$ cat src/rtl/bist_pkg.sv
// Shared types and per-element constant tables for the March C- BIST sequencer.
package bist_pkg;

    typedef enum logic [2:0] {
        M0 = 3'd0,
        M1 = 3'd1,
        M2 = 3'd2,
        M3 = 3'd3,
        M4 = 3'd4,
        M5 = 3'd5
    } march_elem_t;

    typedef enum logic {
        OP_RD = 1'b0,
        OP_WR = 1'b1
    } op_t;

    typedef enum logic [1:0] {
        IDLE  = 2'd0,
        RUN   = 2'd1,
        DRAIN = 2'd2,
        DONE  = 2'd3
    } ctrl_state_t;

    // Bit i of each table describes element Mi.
    localparam logic [5:0] ELEM_UP     = 6'b100111;
    localparam logic [5:0] ELEM_HAS_RD = 6'b111110;
    localparam logic [5:0] ELEM_HAS_WR = 6'b011111;
    localparam logic [5:0] ELEM_RD_ONE = 6'b010100;
    localparam logic [5:0] ELEM_WR_ONE = 6'b001010;

    function automatic logic elem_up(input march_elem_t e);
        return ELEM_UP[e];
    endfunction

    function automatic logic elem_has_rd(input march_elem_t e);
        return ELEM_HAS_RD[e];
    endfunction

    function automatic logic elem_has_wr(input march_elem_t e);
        return ELEM_HAS_WR[e];
    endfunction

    function automatic logic elem_rd_one(input march_elem_t e);
        return ELEM_RD_ONE[e];
    endfunction

    function automatic logic elem_wr_one(input march_elem_t e);
        return ELEM_WR_ONE[e];
    endfunction

    function automatic march_elem_t next_elem(input march_elem_t e);
        return march_elem_t'(e + 3'd1);
    endfunction

endpackage

$ cat src/rtl/bist_addr_counter.sv
// Loadable up/down address counter; the terminal-count flag follows the current direction.
module bist_addr_counter #(
    parameter int ADDR_W = 6
) (
    input  logic              clk,
    input  logic              rst,
    input  logic              i_load,
    input  logic [ADDR_W-1:0] i_load_val,
    input  logic              i_en,
    input  logic              i_up,
    output logic [ADDR_W-1:0] o_addr,
    output logic              o_tc
);

    logic [ADDR_W-1:0] r_addr;

    // Address register: load beats count so element changes need no idle cycle
    always_ff @(posedge clk) begin
        if (rst) begin
            r_addr <= '0;
        end else if (i_load) begin
            r_addr <= i_load_val;
        end else if (i_en) begin
            if (i_up) begin
                r_addr <= r_addr + ADDR_W'(1);
            end else begin
                r_addr <= r_addr - ADDR_W'(1);
            end
        end
    end

    assign o_addr = r_addr;
    assign o_tc   = i_up ? (&r_addr) : (~|r_addr);

endmodule

$ cat src/rtl/bist_march_controller.sv
// March C- sequencer: issues SRAM commands, presents expected read data and
// accumulates fail status from the external comparator's eq result.
module bist_march_controller
    import bist_pkg::*;
#(
    parameter int ADDR_W = 6,
    parameter int DATA_W = 8,
    parameter int CNT_W  = 8
) (
    input  logic              clk,
    input  logic              rst,
    input  logic              start,
    output logic              ram_cs,
    output logic              ram_we,
    output logic [ADDR_W-1:0] ram_addr,
    output logic [DATA_W-1:0] ram_din,
    output logic [DATA_W-1:0] data_t,
    output logic              cmp_valid,
    input  logic              eq,
    output logic              busy,
    output logic              done,
    output logic              fail,
    output logic [ADDR_W-1:0] fail_addr,
    output logic [CNT_W-1:0]  fail_count
);

    // The state/element/op/counter registers describe the command currently on the bus.
    ctrl_state_t       r_state;
    march_elem_t       r_elem;
    op_t               r_op;
    logic              r_drain2;
    logic              r_ram_cs;
    logic              r_ram_we;
    logic [DATA_W-1:0] r_ram_din;
    logic [DATA_W-1:0] r_data_t;
    logic              r_cmp_valid;
    logic [ADDR_W-1:0] r_cmp_addr;
    logic              r_busy;
    logic              r_done;
    logic              r_fail;
    logic [ADDR_W-1:0] r_fail_addr;
    logic [CNT_W-1:0]  r_fail_count;

    ctrl_state_t       w_state_nxt;
    march_elem_t       w_elem_nxt;
    op_t               w_op_nxt;
    logic              w_drain_nxt;
    logic              w_issue;
    logic              w_clear;
    logic              w_cnt_load;
    logic [ADDR_W-1:0] w_cnt_load_val;
    logic              w_cnt_en;
    logic              w_cnt_up;
    logic [ADDR_W-1:0] w_cnt_addr;
    logic              w_cnt_tc;
    logic              w_is_read;
    logic              w_miscompare;

    bist_addr_counter #(
        .ADDR_W (ADDR_W)
    ) u_addr_counter (
        .clk        (clk),
        .rst        (rst),
        .i_load     (w_cnt_load),
        .i_load_val (w_cnt_load_val),
        .i_en       (w_cnt_en),
        .i_up       (w_cnt_up),
        .o_addr     (w_cnt_addr),
        .o_tc       (w_cnt_tc)
    );

    assign w_is_read    = (r_state == RUN) && (r_op == OP_RD);
    assign w_miscompare = r_cmp_valid && !eq;

    // Next-command and next-state decode
    always_comb begin
        w_state_nxt    = r_state;
        w_elem_nxt     = r_elem;
        w_op_nxt       = r_op;
        w_drain_nxt    = 1'b0;
        w_issue        = 1'b0;
        w_clear        = 1'b0;
        w_cnt_load     = 1'b0;
        w_cnt_load_val = '0;
        w_cnt_en       = 1'b0;
        w_cnt_up       = elem_up(r_elem);
        case (r_state)
            IDLE, DONE: begin
                if (start) begin
                    w_state_nxt    = RUN;
                    w_elem_nxt     = M0;
                    w_op_nxt       = OP_WR;
                    w_cnt_load     = 1'b1;
                    w_cnt_load_val = '0;
                    w_issue        = 1'b1;
                    w_clear        = 1'b1;
                end else begin
                    w_state_nxt = r_state;
                end
            end
            RUN: begin
                if ((r_op == OP_RD) && elem_has_wr(r_elem)) begin
                    w_op_nxt = OP_WR;
                    w_issue  = 1'b1;
                end else if (!w_cnt_tc) begin
                    w_cnt_en = 1'b1;
                    w_op_nxt = elem_has_rd(r_elem) ? OP_RD : OP_WR;
                    w_issue  = 1'b1;
                end else if (r_elem == M5) begin
                    // Park the address at zero while the last read is compared
                    w_state_nxt    = DRAIN;
                    w_cnt_load     = 1'b1;
                    w_cnt_load_val = '0;
                end else begin
                    w_elem_nxt     = next_elem(r_elem);
                    w_op_nxt       = elem_has_rd(w_elem_nxt) ? OP_RD : OP_WR;
                    w_cnt_load     = 1'b1;
                    w_cnt_load_val = elem_up(w_elem_nxt) ? {ADDR_W{1'b0}} : {ADDR_W{1'b1}};
                    w_issue        = 1'b1;
                end
            end
            DRAIN: begin
                // First cycle carries the final compare, second lets status settle
                if (r_drain2) begin
                    w_state_nxt = DONE;
                end else begin
                    w_drain_nxt = 1'b1;
                end
            end
            default: begin
                w_state_nxt = IDLE;
            end
        endcase
    end

    // Sequencer state and registered SRAM/comparator-side outputs
    always_ff @(posedge clk) begin
        if (rst) begin
            r_state     <= IDLE;
            r_elem      <= M0;
            r_op        <= OP_RD;
            r_drain2    <= 1'b0;
            r_ram_cs    <= 1'b0;
            r_ram_we    <= 1'b0;
            r_ram_din   <= '0;
            r_data_t    <= '0;
            r_cmp_valid <= 1'b0;
            r_cmp_addr  <= '0;
            r_busy      <= 1'b0;
            r_done      <= 1'b0;
        end else begin
            r_state     <= w_state_nxt;
            r_elem      <= w_elem_nxt;
            r_op        <= w_op_nxt;
            r_drain2    <= w_drain_nxt;
            r_ram_cs    <= w_issue;
            r_ram_we    <= w_issue && (w_op_nxt == OP_WR);
            r_ram_din   <= (w_issue && (w_op_nxt == OP_WR) && elem_wr_one(w_elem_nxt))
                           ? {DATA_W{1'b1}} : {DATA_W{1'b0}};
            r_cmp_valid <= w_is_read;
            r_data_t    <= (w_is_read && elem_rd_one(r_elem)) ? {DATA_W{1'b1}} : {DATA_W{1'b0}};
            r_cmp_addr  <= w_cnt_addr;
            r_busy      <= (w_state_nxt == RUN) || (w_state_nxt == DRAIN);
            r_done      <= (w_state_nxt == DONE);
        end
    end

    // Pass/fail accumulation; a restart clears the previous result
    always_ff @(posedge clk) begin
        if (rst || w_clear) begin
            r_fail       <= 1'b0;
            r_fail_addr  <= '0;
            r_fail_count <= '0;
        end else if (w_miscompare) begin
            r_fail <= 1'b1;
            if (!r_fail) begin
                r_fail_addr <= r_cmp_addr;
            end
            if (r_fail_count != {CNT_W{1'b1}}) begin
                r_fail_count <= r_fail_count + CNT_W'(1);
            end
        end
    end

    assign ram_cs     = r_ram_cs;
    assign ram_we     = r_ram_we;
    assign ram_addr   = w_cnt_addr;
    assign ram_din    = r_ram_din;
    assign data_t     = r_data_t;
    assign cmp_valid  = r_cmp_valid;
    assign busy       = r_busy;
    assign done       = r_done;
    assign fail       = r_fail;
    assign fail_addr  = r_fail_addr;
    assign fail_count = r_fail_count;

endmodule

$ cat config.mk
export PLATFORM = ihp-sg13g2
export DESIGN_NAME = bist_march_controller
export DESIGN_NICKNAME = d
export VERILOG_FILES = /design/src/rtl/bist_pkg.sv /design/src/rtl/bist_addr_counter.sv /design/src/rtl/bist_march_controller.sv
export SDC_FILE = /design/constraint.sdc
export NUM_CORES = 1
export LEC_CHECK = 0
export BUFFER_PORTS_ARGS = -buffer_cell sg13g2_buf_2
export CORE_MARGIN = 30
export CORE_UTILIZATION = 30
export CTS_CLUSTER_DIAMETER = 120
export CTS_CLUSTER_SIZE = 8
export DETAILED_ROUTE_END_ITERATION = 8
export GPL_TIMING_DRIVEN = 0
export HOLD_SLACK_MARGIN = 0.12
export PLACE_DENSITY = 0.47
export REMOVE_ABC_BUFFERS = 1
export SKIP_CTS_REPAIR_TIMING = 1
export SLEW_MARGIN = 10
export SYNTH_ARGS = -nofsm -noshare
export SYNTH_HDL_FRONTEND = slang
export SYNTH_SLANG_ARGS = --single-unit
$ cat constraint.sdc
create_clock -name clk -period 1.26 [get_ports clk]
set_input_delay 0.126 -clock clk [delete_from_list [all_inputs] [get_ports clk]]
set_output_delay 0.126 -clock clk [all_outputs]
set_load 0.01 [all_outputs]
==> summary.md, run 1 <==
| Metric | Value |
|---|---|
| Status | finished, violations left |
| Failing checks | negative setup slack |
| Via count of the first global-routing pass | between 1500 and 2000 |
| Die Span X | approximately 180 microns |
| Worst clock skew | 0.00883 ns |
| Area of the die | approximately 31000 sq um |
| Multi-input logic area | about 1600 sq um |
| Highest net fanout along the worst path | 7 |
| Transition time at the pin with the least slew margin | ~0.24 ns |
| Fraction of power consumed by combinational cells | between 5 and 6% |
| Sequential share of power | about 72% |
| Number of placement rows | 30 |
| Per-instance average area after synthesis | ~16 sq um |
| Number of standard cells after synthesis | approximately 250 |
| Post-Route Hold Slack | ~0.12 ns |
| Main area contributors after synthesis | sg13g2_dfrbpq_1 (55%), sg13g2_nand2_1 (5.4%), sg13g2_a21oi_1 (4.7%), sg13g2_nor2_1 (3.8%), sg13g2_buf_1 (3.2%) |
| Max capacitance violation total | 0 |
| Crit path time final | roughly 1.3 ns |
| Number of sinks handled by clock tree synthesis | 45 |
| IO Count | between 40 and 50 |
| Relative area change from synthesis to final layout | 24.8% |
| Footprint of the flip-flops and latches | about 2200 sq um |
| Worst Path Arrival | ~1.5 ns |
| Endpoint of the worst hold-timing path | r_state[1] |
| Most frequent cells in the layout | sg13g2_buf_2 (50), sg13g2_tiehi (45), sg13g2_dfrbpq_1 (40) |
| Remaining max-slew budget at the tightest pin | 90.6% |
| Crit path setup slack, layout | -0.0590 ns |
| Path type of the worst min-delay path | in2reg |
| Top cell family by delay on the critical path | simple AND/OR/NAND/NOR gates |
| Total power after layout | approximately 2.7 mW |
| Number of buffers and inverters on the critical path | 2 |
| Fraction of the yosys area taken by sequential cells | a little over half |
| Number of max-fanout violations in the final report | 0 |
| Portion of synthesized cell area occupied by the leading cell type | between 50% and 60% |
| Switching portion of total power | around 16% |
| #FFs+latches synth | 45 |
| Internal Power | around 2.3 mW |
| Worst-case vdd ir drop | 0.00544 V |
| First-pass GRT wire length | roughly 11 mm |
| Simple-gate portion of the synthesized area | between 20 and 25% |
| Number of nets still failing antenna checks after routing | 0 |
| Number of cells on the worst reg-to-reg path | 8 |
| Total congestion overflow | 0 |
| Post-synth top flop | sg13g2_dfrbpq_1 |
| Average wire length per cell after detail routing | 22.0 microns |
| Setup crit start kind | flop |
| Total vias in the final route | ~1800 |
| Cells along the critical path | nor4_2 -> a22oi_1 -> buf_2 -> nor2b_2 -> buf_1 -> nor2_2 -> mux2_1 -> nand2b_1 |
| Slowest-stage cell, CP | sg13g2_nor4_2 |
| Longest Clk Path Bufs | 2 |
| Hold Fails Final Rpt | 0 |
| Final routed wirelength across all metal layers | 7.89 mm |
| Synthesized-area fraction occupied by ao, oa, aoi and oai cells | 12.5% |
| Remaining DRCs | 0 |
| Final weighted congestion of routability-driven global placement | approximately 0.5 |
| Worst reg2reg startpoint | u_addr_counter.i_up |
| Clock-pin slew of the registers on the worst-case setup and hold paths | 0.05 ns |
| Largest family of logic cells by synthesized area | simple AND/OR/NAND/NOR gates |
| Power Dens Cells | around 540 nW/um^2 |
| Number of tap cells inserted | 0 |
| Clock buffers created by TritonCTS | 9 |
| Most heavily used metal layer in global routing | Metal2 |
| Destination of the worst register-to-register timing path | u_addr_counter.i_up |
| Critical path required time | about 1.4 ns |
| Synth unique cells | 34 |
| Fin crit share | 105% |
| CTS tree | done |
| Metal3 Resource Use GR | ~5.2% |
| GR Metal4 Demand/Resource | 0% |
| Worst slack after detailed placement | -0.197 ns |
| Input/output buffers | between 40 and 50 |
| 1st-pass router iterations | 4 |
| Number of fill cells in the layout | about 860 |
| Setup violations, final | 13 |
| Via density per instance | just over 5 |
| Synth Cell Area | 4040 sq um |
| Worst skew pair latency | around 0.24 ns |
| Iteration-0 DRC count of the detailed router | 85 |
| Maximum number of pins on one net before global-route repair | 9 |
| Start-to-end type of the worst setup path | reg2reg |
| Placed wire-length estimate after detailed placement | 5.84 mm |
| Highest Clock Rate | roughly 760 MHz |
| Initial cell density of the core | between 30 and 40% |
| Leading cell type in the layout, fill and taps excluded | sg13g2_buf_2 |
| Metal2 track demand over resource | under 10% |
| RSZ-0062 raised after global routing | yes |
| Worst-case register-to-register setup slack | -0.06 ns |
| H-tree depth | 3 |
| Highest cell delay on the worst timing path | about 0.23 ns |
| Die Span Y | approximately 180 microns |
| Fraction of layout cells with a size suffix above 1 | 23.2% |
| Clk pwr share | about 22% |
| Leakage power | between 500 and 600 nW |
| Number of inserted diodes | 0 |
| Kind of end point of the critical path | flop |
| Final cell count without fillers | roughly 360 |
| Largest area contributor in the synthesized netlist | sg13g2_dfrbpq_1 |
| Floorplan Core Area | 13100 sq um |
| Number of instances on the worst hold path | 3 |
| Multiplexer share of the synthesized area | less than 1% |
| Placed cell count | between 300 and 400 |
| Number of antenna violations at the first check in global routing | 0 |
| GRT Overall Usage | between 3 and 4% |
| Synthesized-area fraction occupied by xor and xnor cells | approximately 2.5% |
| Start point of the worst hold path | rst |
| Layout Nets | 361 |
| Net load switching power | roughly 440 uW |
| Cell at the root of the clock tree | sg13g2_buf_4 |
| Number of warnings reported in the yosys synthesis log | 1 |
| Fin. max-slew vios | 0 |
cells in the mapped netlist (2+ instances only):
master and n:
sg13g2_a21oi_1 21, sg13g2_a221oi_1 8, sg13g2_a22oi_1 4, sg13g2_and2_1 7
sg13g2_and3_1 2, sg13g2_buf_1 18, sg13g2_buf_2 3, sg13g2_dfrbpq_1 45
sg13g2_inv_1 15, sg13g2_nand2_1 30, sg13g2_nand2b_1 9, sg13g2_nand3_1 8
sg13g2_nand4_1 2, sg13g2_nor2_1 21, sg13g2_nor2_2 3, sg13g2_nor2b_1 7
sg13g2_nor3_1 9, sg13g2_o21ai_1 14, sg13g2_or2_1 2, sg13g2_xnor2_1 6
flip-flops by register name, indices dropped and copies added (netlist names), 2 cells and up, named ones only:
register	flops
r_state	2
fail_addr	6
fail_count	8
r_elem	3
u_addr_counter.o_addr	6
r_cmp_addr	6
through the flow:
stage	TNS [ns]	util, %	instance area, sq um
final	-0.320	38.5	5050
after global placement	-7.20	35.1	4600
after detailed placement	-2.60	35.6	4660
after floorplan	0	-	4190
after global routing	-1.27	38.5	5050
after CTS	-2.52	36.7	4810
cell families (layout without fill, tap and decap cells):
family          after synthesis  in the layout
simple gates                107            107
compound gates               49             49
flops                        45             45
buf+inv                      37            103
xor+xnor                      7              7
mux                           2              2
other cells                   1             45
worst register-to-register path, delay by kind of cell, from the launching register on:
kind	cells	stage delay (ns)
compound gates	1	0.11
buf+inv	2	0.26
flops	1	0.21
mux	1	0.16
simple gates	4	0.47
routing by layer:
| metal | part of all wire (%) | vias to the layer above | routed length [microns] |
|---|---|---|---|
| Metal2 | 57 | 796 | 4520 |
| Metal5 | 0 | - | 0 |
| Metal1 | - | 1027 | - |
| Metal4 | 1.1 | 0 | 83 |
| Metal3 | 42 | 17 | 3280 |
area by class of cell:
type,count,area share (%)
repair buffers,76,13.3
multi-input cells,165,31.8
inverters,15,1.62
clock inverters,3,0.324
tie cells,45,6.47
clock buffers,9,2.59
flip-flops and latches,45,43.9
worst max-delay path by stage:
stage                        startpoint                       end  slack (ns)  cells after the start
2_1_floorplan                r_state[1]  u_addr_counter.o_addr[5]        0.03                      5
3_3_place_gp                 r_state[1]  u_addr_counter.o_addr[5]       -0.38                      5
3_5_place_dp                        rst             fail_count[6]       -0.20                      9
4_1_cts                      r_state[1]             fail_count[6]       -0.16                      7
5_1_grt        u_addr_counter.o_addr[0]  u_addr_counter.o_addr[0]       -0.12                      6
6_report            u_addr_counter.i_up       u_addr_counter.i_up       -0.06                      8
power groups by stage:
| stage | sequential (mW) | clock (mW) | combinational, mW |
|---|---|---|---|
| floorplan | 1.99 | 0 | 0.0775 |
| global placement | 1.99 | 0 | 0.127 |
| detailed placement | 1.99 | 0 | 0.133 |
| CTS | 1.96 | 0.636 | 0.133 |
| global route | 1.96 | 0.689 | 0.176 |
| finish | 1.96 | 0.603 | 0.155 |
Note: power is estimated with default switching activity, not from simulation.
==> inputs of run 2 (changes only) <==
SKIP_CTS_REPAIR_TIMING = default   (was 1)
==> summary.md, run 2 (synthesized netlist as in run 1, its figures left out) <==
| Metric | Value |
|---|---|
| First-pass GRT wire length | around 12 mm |
| Via count of the first global-routing pass | about 1700 |
| Path type of the worst min-delay path | in2reg |
| Die Span Y | about 180 microns |
| Most frequent cells in the layout | sg13g2_buf_2 (49), sg13g2_tiehi (45), sg13g2_dfrbpq_1 (39) |
| IO Count | 46 |
| Setup violations, final | 0 |
| Floorplan Core Area | 13100 sq um |
| Longest Clk Path Bufs | 2 |
| Cell at the root of the clock tree | sg13g2_buf_4 |
| Most heavily used metal layer in global routing | Metal2 |
| Metal3 Resource Use GR | around 5.3% |
| Worst-case register-to-register setup slack | approximately 0.037 ns |
| Relative area change from synthesis to final layout | 24.1% |
| Area of the die | 31000 sq um |
| Total vias in the final route | between 1500 and 2000 |
| Number of instances on the worst hold path | 3 |
| Footprint of the flip-flops and latches | 2220 sq um |
| Worst Path Arrival | 1.32 ns |
| Fraction of layout cells with a size suffix above 1 | 23.4% |
| Total congestion overflow | 0 |
| Highest Clock Rate | just over 800 MHz |
| Fin. max-slew vios | 0 |
| Die Span X | between 150 and 200 microns |
| Number of antenna violations at the first check in global routing | 0 |
| Total power after layout | about 2.7 mW |
| Worst clock skew | about 0.009 ns |
| Number of inserted diodes | 0 |
| Final weighted congestion of routability-driven global placement | slightly below 0.5 |
| Maximum number of pins on one net before global-route repair | 9 |
| GRT Overall Usage | under 10% |
| Hold Fails Final Rpt | 0 |
| Fin crit share | roughly 97% |
| Number of placement rows | 30 |
| Highest cell delay on the worst timing path | approximately 0.21 ns |
| Leakage power | around 520 nW |
| Clock-pin slew of the registers on the worst-case setup and hold paths | ~0.050 ns |
| Iteration-0 DRC count of the detailed router | 75 |
| Worst skew pair latency | 0.24 ns |
| CTS tree | done |
| Number of tap cells inserted | 0 |
| Layout Nets | 357 |
| Critical path required time | 1.36 ns |
| GR Metal4 Demand/Resource | 0% |
| Crit path time final | approximately 1.2 ns |
| Highest net fanout along the worst path | 5 |
| Worst reg2reg startpoint | u_addr_counter.i_up |
| Setup crit start kind | flop |
| Clock buffers created by TritonCTS | 9 |
| Average wire length per cell after detail routing | ~22 microns |
| Input/output buffers | 45 |
| Multi-input logic area | between 1500 and 2000 sq um |
| Number of nets still failing antenna checks after routing | 0 |
| Number of fill cells in the layout | around 860 |
| Metal2 track demand over resource | between 8 and 9% |
| Remaining max-slew budget at the tightest pin | about nine tenths |
| Power Dens Cells | ~540 nW/um^2 |
| Slowest-stage cell, CP | sg13g2_dfrbpq_2 |
| Largest register FFs | 8 |
| Fraction of the core area covered by cells at the end of the flow | 38.3% |
| Status | finished, final reports clean |
| Destination of the worst register-to-register timing path | u_addr_counter.o_addr[4] |
| Number of sinks handled by clock tree synthesis | 45 |
| Placed wire-length estimate after detailed placement | a little under 6 mm |
| Placed cell count | roughly 320 |
| Kind of end point of the critical path | flop |
| Worst-case vdd ir drop | between 0.005 and 0.006 V |
| RSZ-0062 raised after global routing | yes |
| Start-to-end type of the worst setup path | reg2reg |
| Final cell count without fillers | 354 |
| Remaining DRCs | 0 |
| Number of cells on the worst reg-to-reg path | 6 |
| Cells along the critical path | and4_2 -> a22oi_1 -> nor2b_2 -> a21oi_2 -> buf_1 -> a221oi_1 |
| Leading cell type in the layout, fill and taps excluded | sg13g2_buf_2 |
| Start point of the worst hold path | rst |
| Endpoint of the worst hold-timing path | r_state[1] |
| Transition time at the pin with the least slew margin | between 0.2 and 0.25 ns |
| Via density per instance | just over 5 |
| Final routed wirelength across all metal layers | 7.78 mm |
| Number of max-fanout violations in the final report | 0 |
| Initial cell density of the core | between 30% and 40% |
| H-tree depth | 3 |
| Max capacitance violation total | 0 |
| 1st-pass router iterations | 4 |
run 2: final cells by class:
type | count | area share (%)
clock buffers | 9 | 2.60
repair buffers | 72 | 12.9
flip-flops and latches | 45 | 44.1
inverters | 15 | 1.63
multi-input cells | 165 | 31.9
tie cells | 45 | 6.51
clock inverters | 3 | 0.325
run 2: metrics by stage:
stage / setup WS [ns] / area [sq um] / setup TNS [ns] / hold WS [ns]
2_1_floorplan: 0.0328 / 4190 / 0 / 0.179
3_3_place_gp: -0.384 / 4600 / -7.20 / 0.246
3_5_place_dp: -0.197 / 4660 / -2.60 / 0.254
4_1_cts: 0.00982 / 4920 / 0 / 0.126
5_1_grt: -0.0408 / 5020 / -0.0962 / 0.138
6_report: 0.0369 / 5020 / 0 / 0.118
run 2: worst max path at each step:
stage / from / endpoint / slack (ns)
4_1_cts: u_addr_counter.o_addr[2] / ram_din[6] / 0.01
3_5_place_dp: rst / fail_count[6] / -0.20
3_3_place_gp: r_state[1] / u_addr_counter.o_addr[5] / -0.38
5_1_grt: u_addr_counter.o_addr[2] / u_addr_counter.o_addr[0] / -0.04
6_report: u_addr_counter.i_up / u_addr_counter.o_addr[4] / 0.04
2_1_floorplan: r_state[1] / u_addr_counter.o_addr[5] / 0.03
run 2: routing by layer:
layer	wire (microns)	share of wire [%]
Metal2	4470	58
Metal3	3270	42
Metal4	33	0.42
Metal5	0	0
run 2: worst max-delay path, delay by kind of cell (launching register included):
| family | cells | cell delay, ns |
|---|---|---|
| AND/OR/NAND/NOR | 2 | 0.37 |
| flip-flops | 1 | 0.21 |
| AO/OA/AOI/OAI | 3 | 0.41 |
| buffers and inverters | 1 | 0.10 |
run 2: report_power, final:
part           switching (mW)  internal [mW]
clock                   0.335          0.270
sequential             0.0117           1.95
combinational          0.0935         0.0595
total                   0.440           2.28
run 2: what timing repair did:
item | CTS | global route
endpoints found under the setup margin | 25 | 20
hold endpoints to repair | 0 | 0
setup buffers | 10 | 9
hold buffers | 0 | 0
resized for setup | 7 | 10
pin swaps | 3 | 5
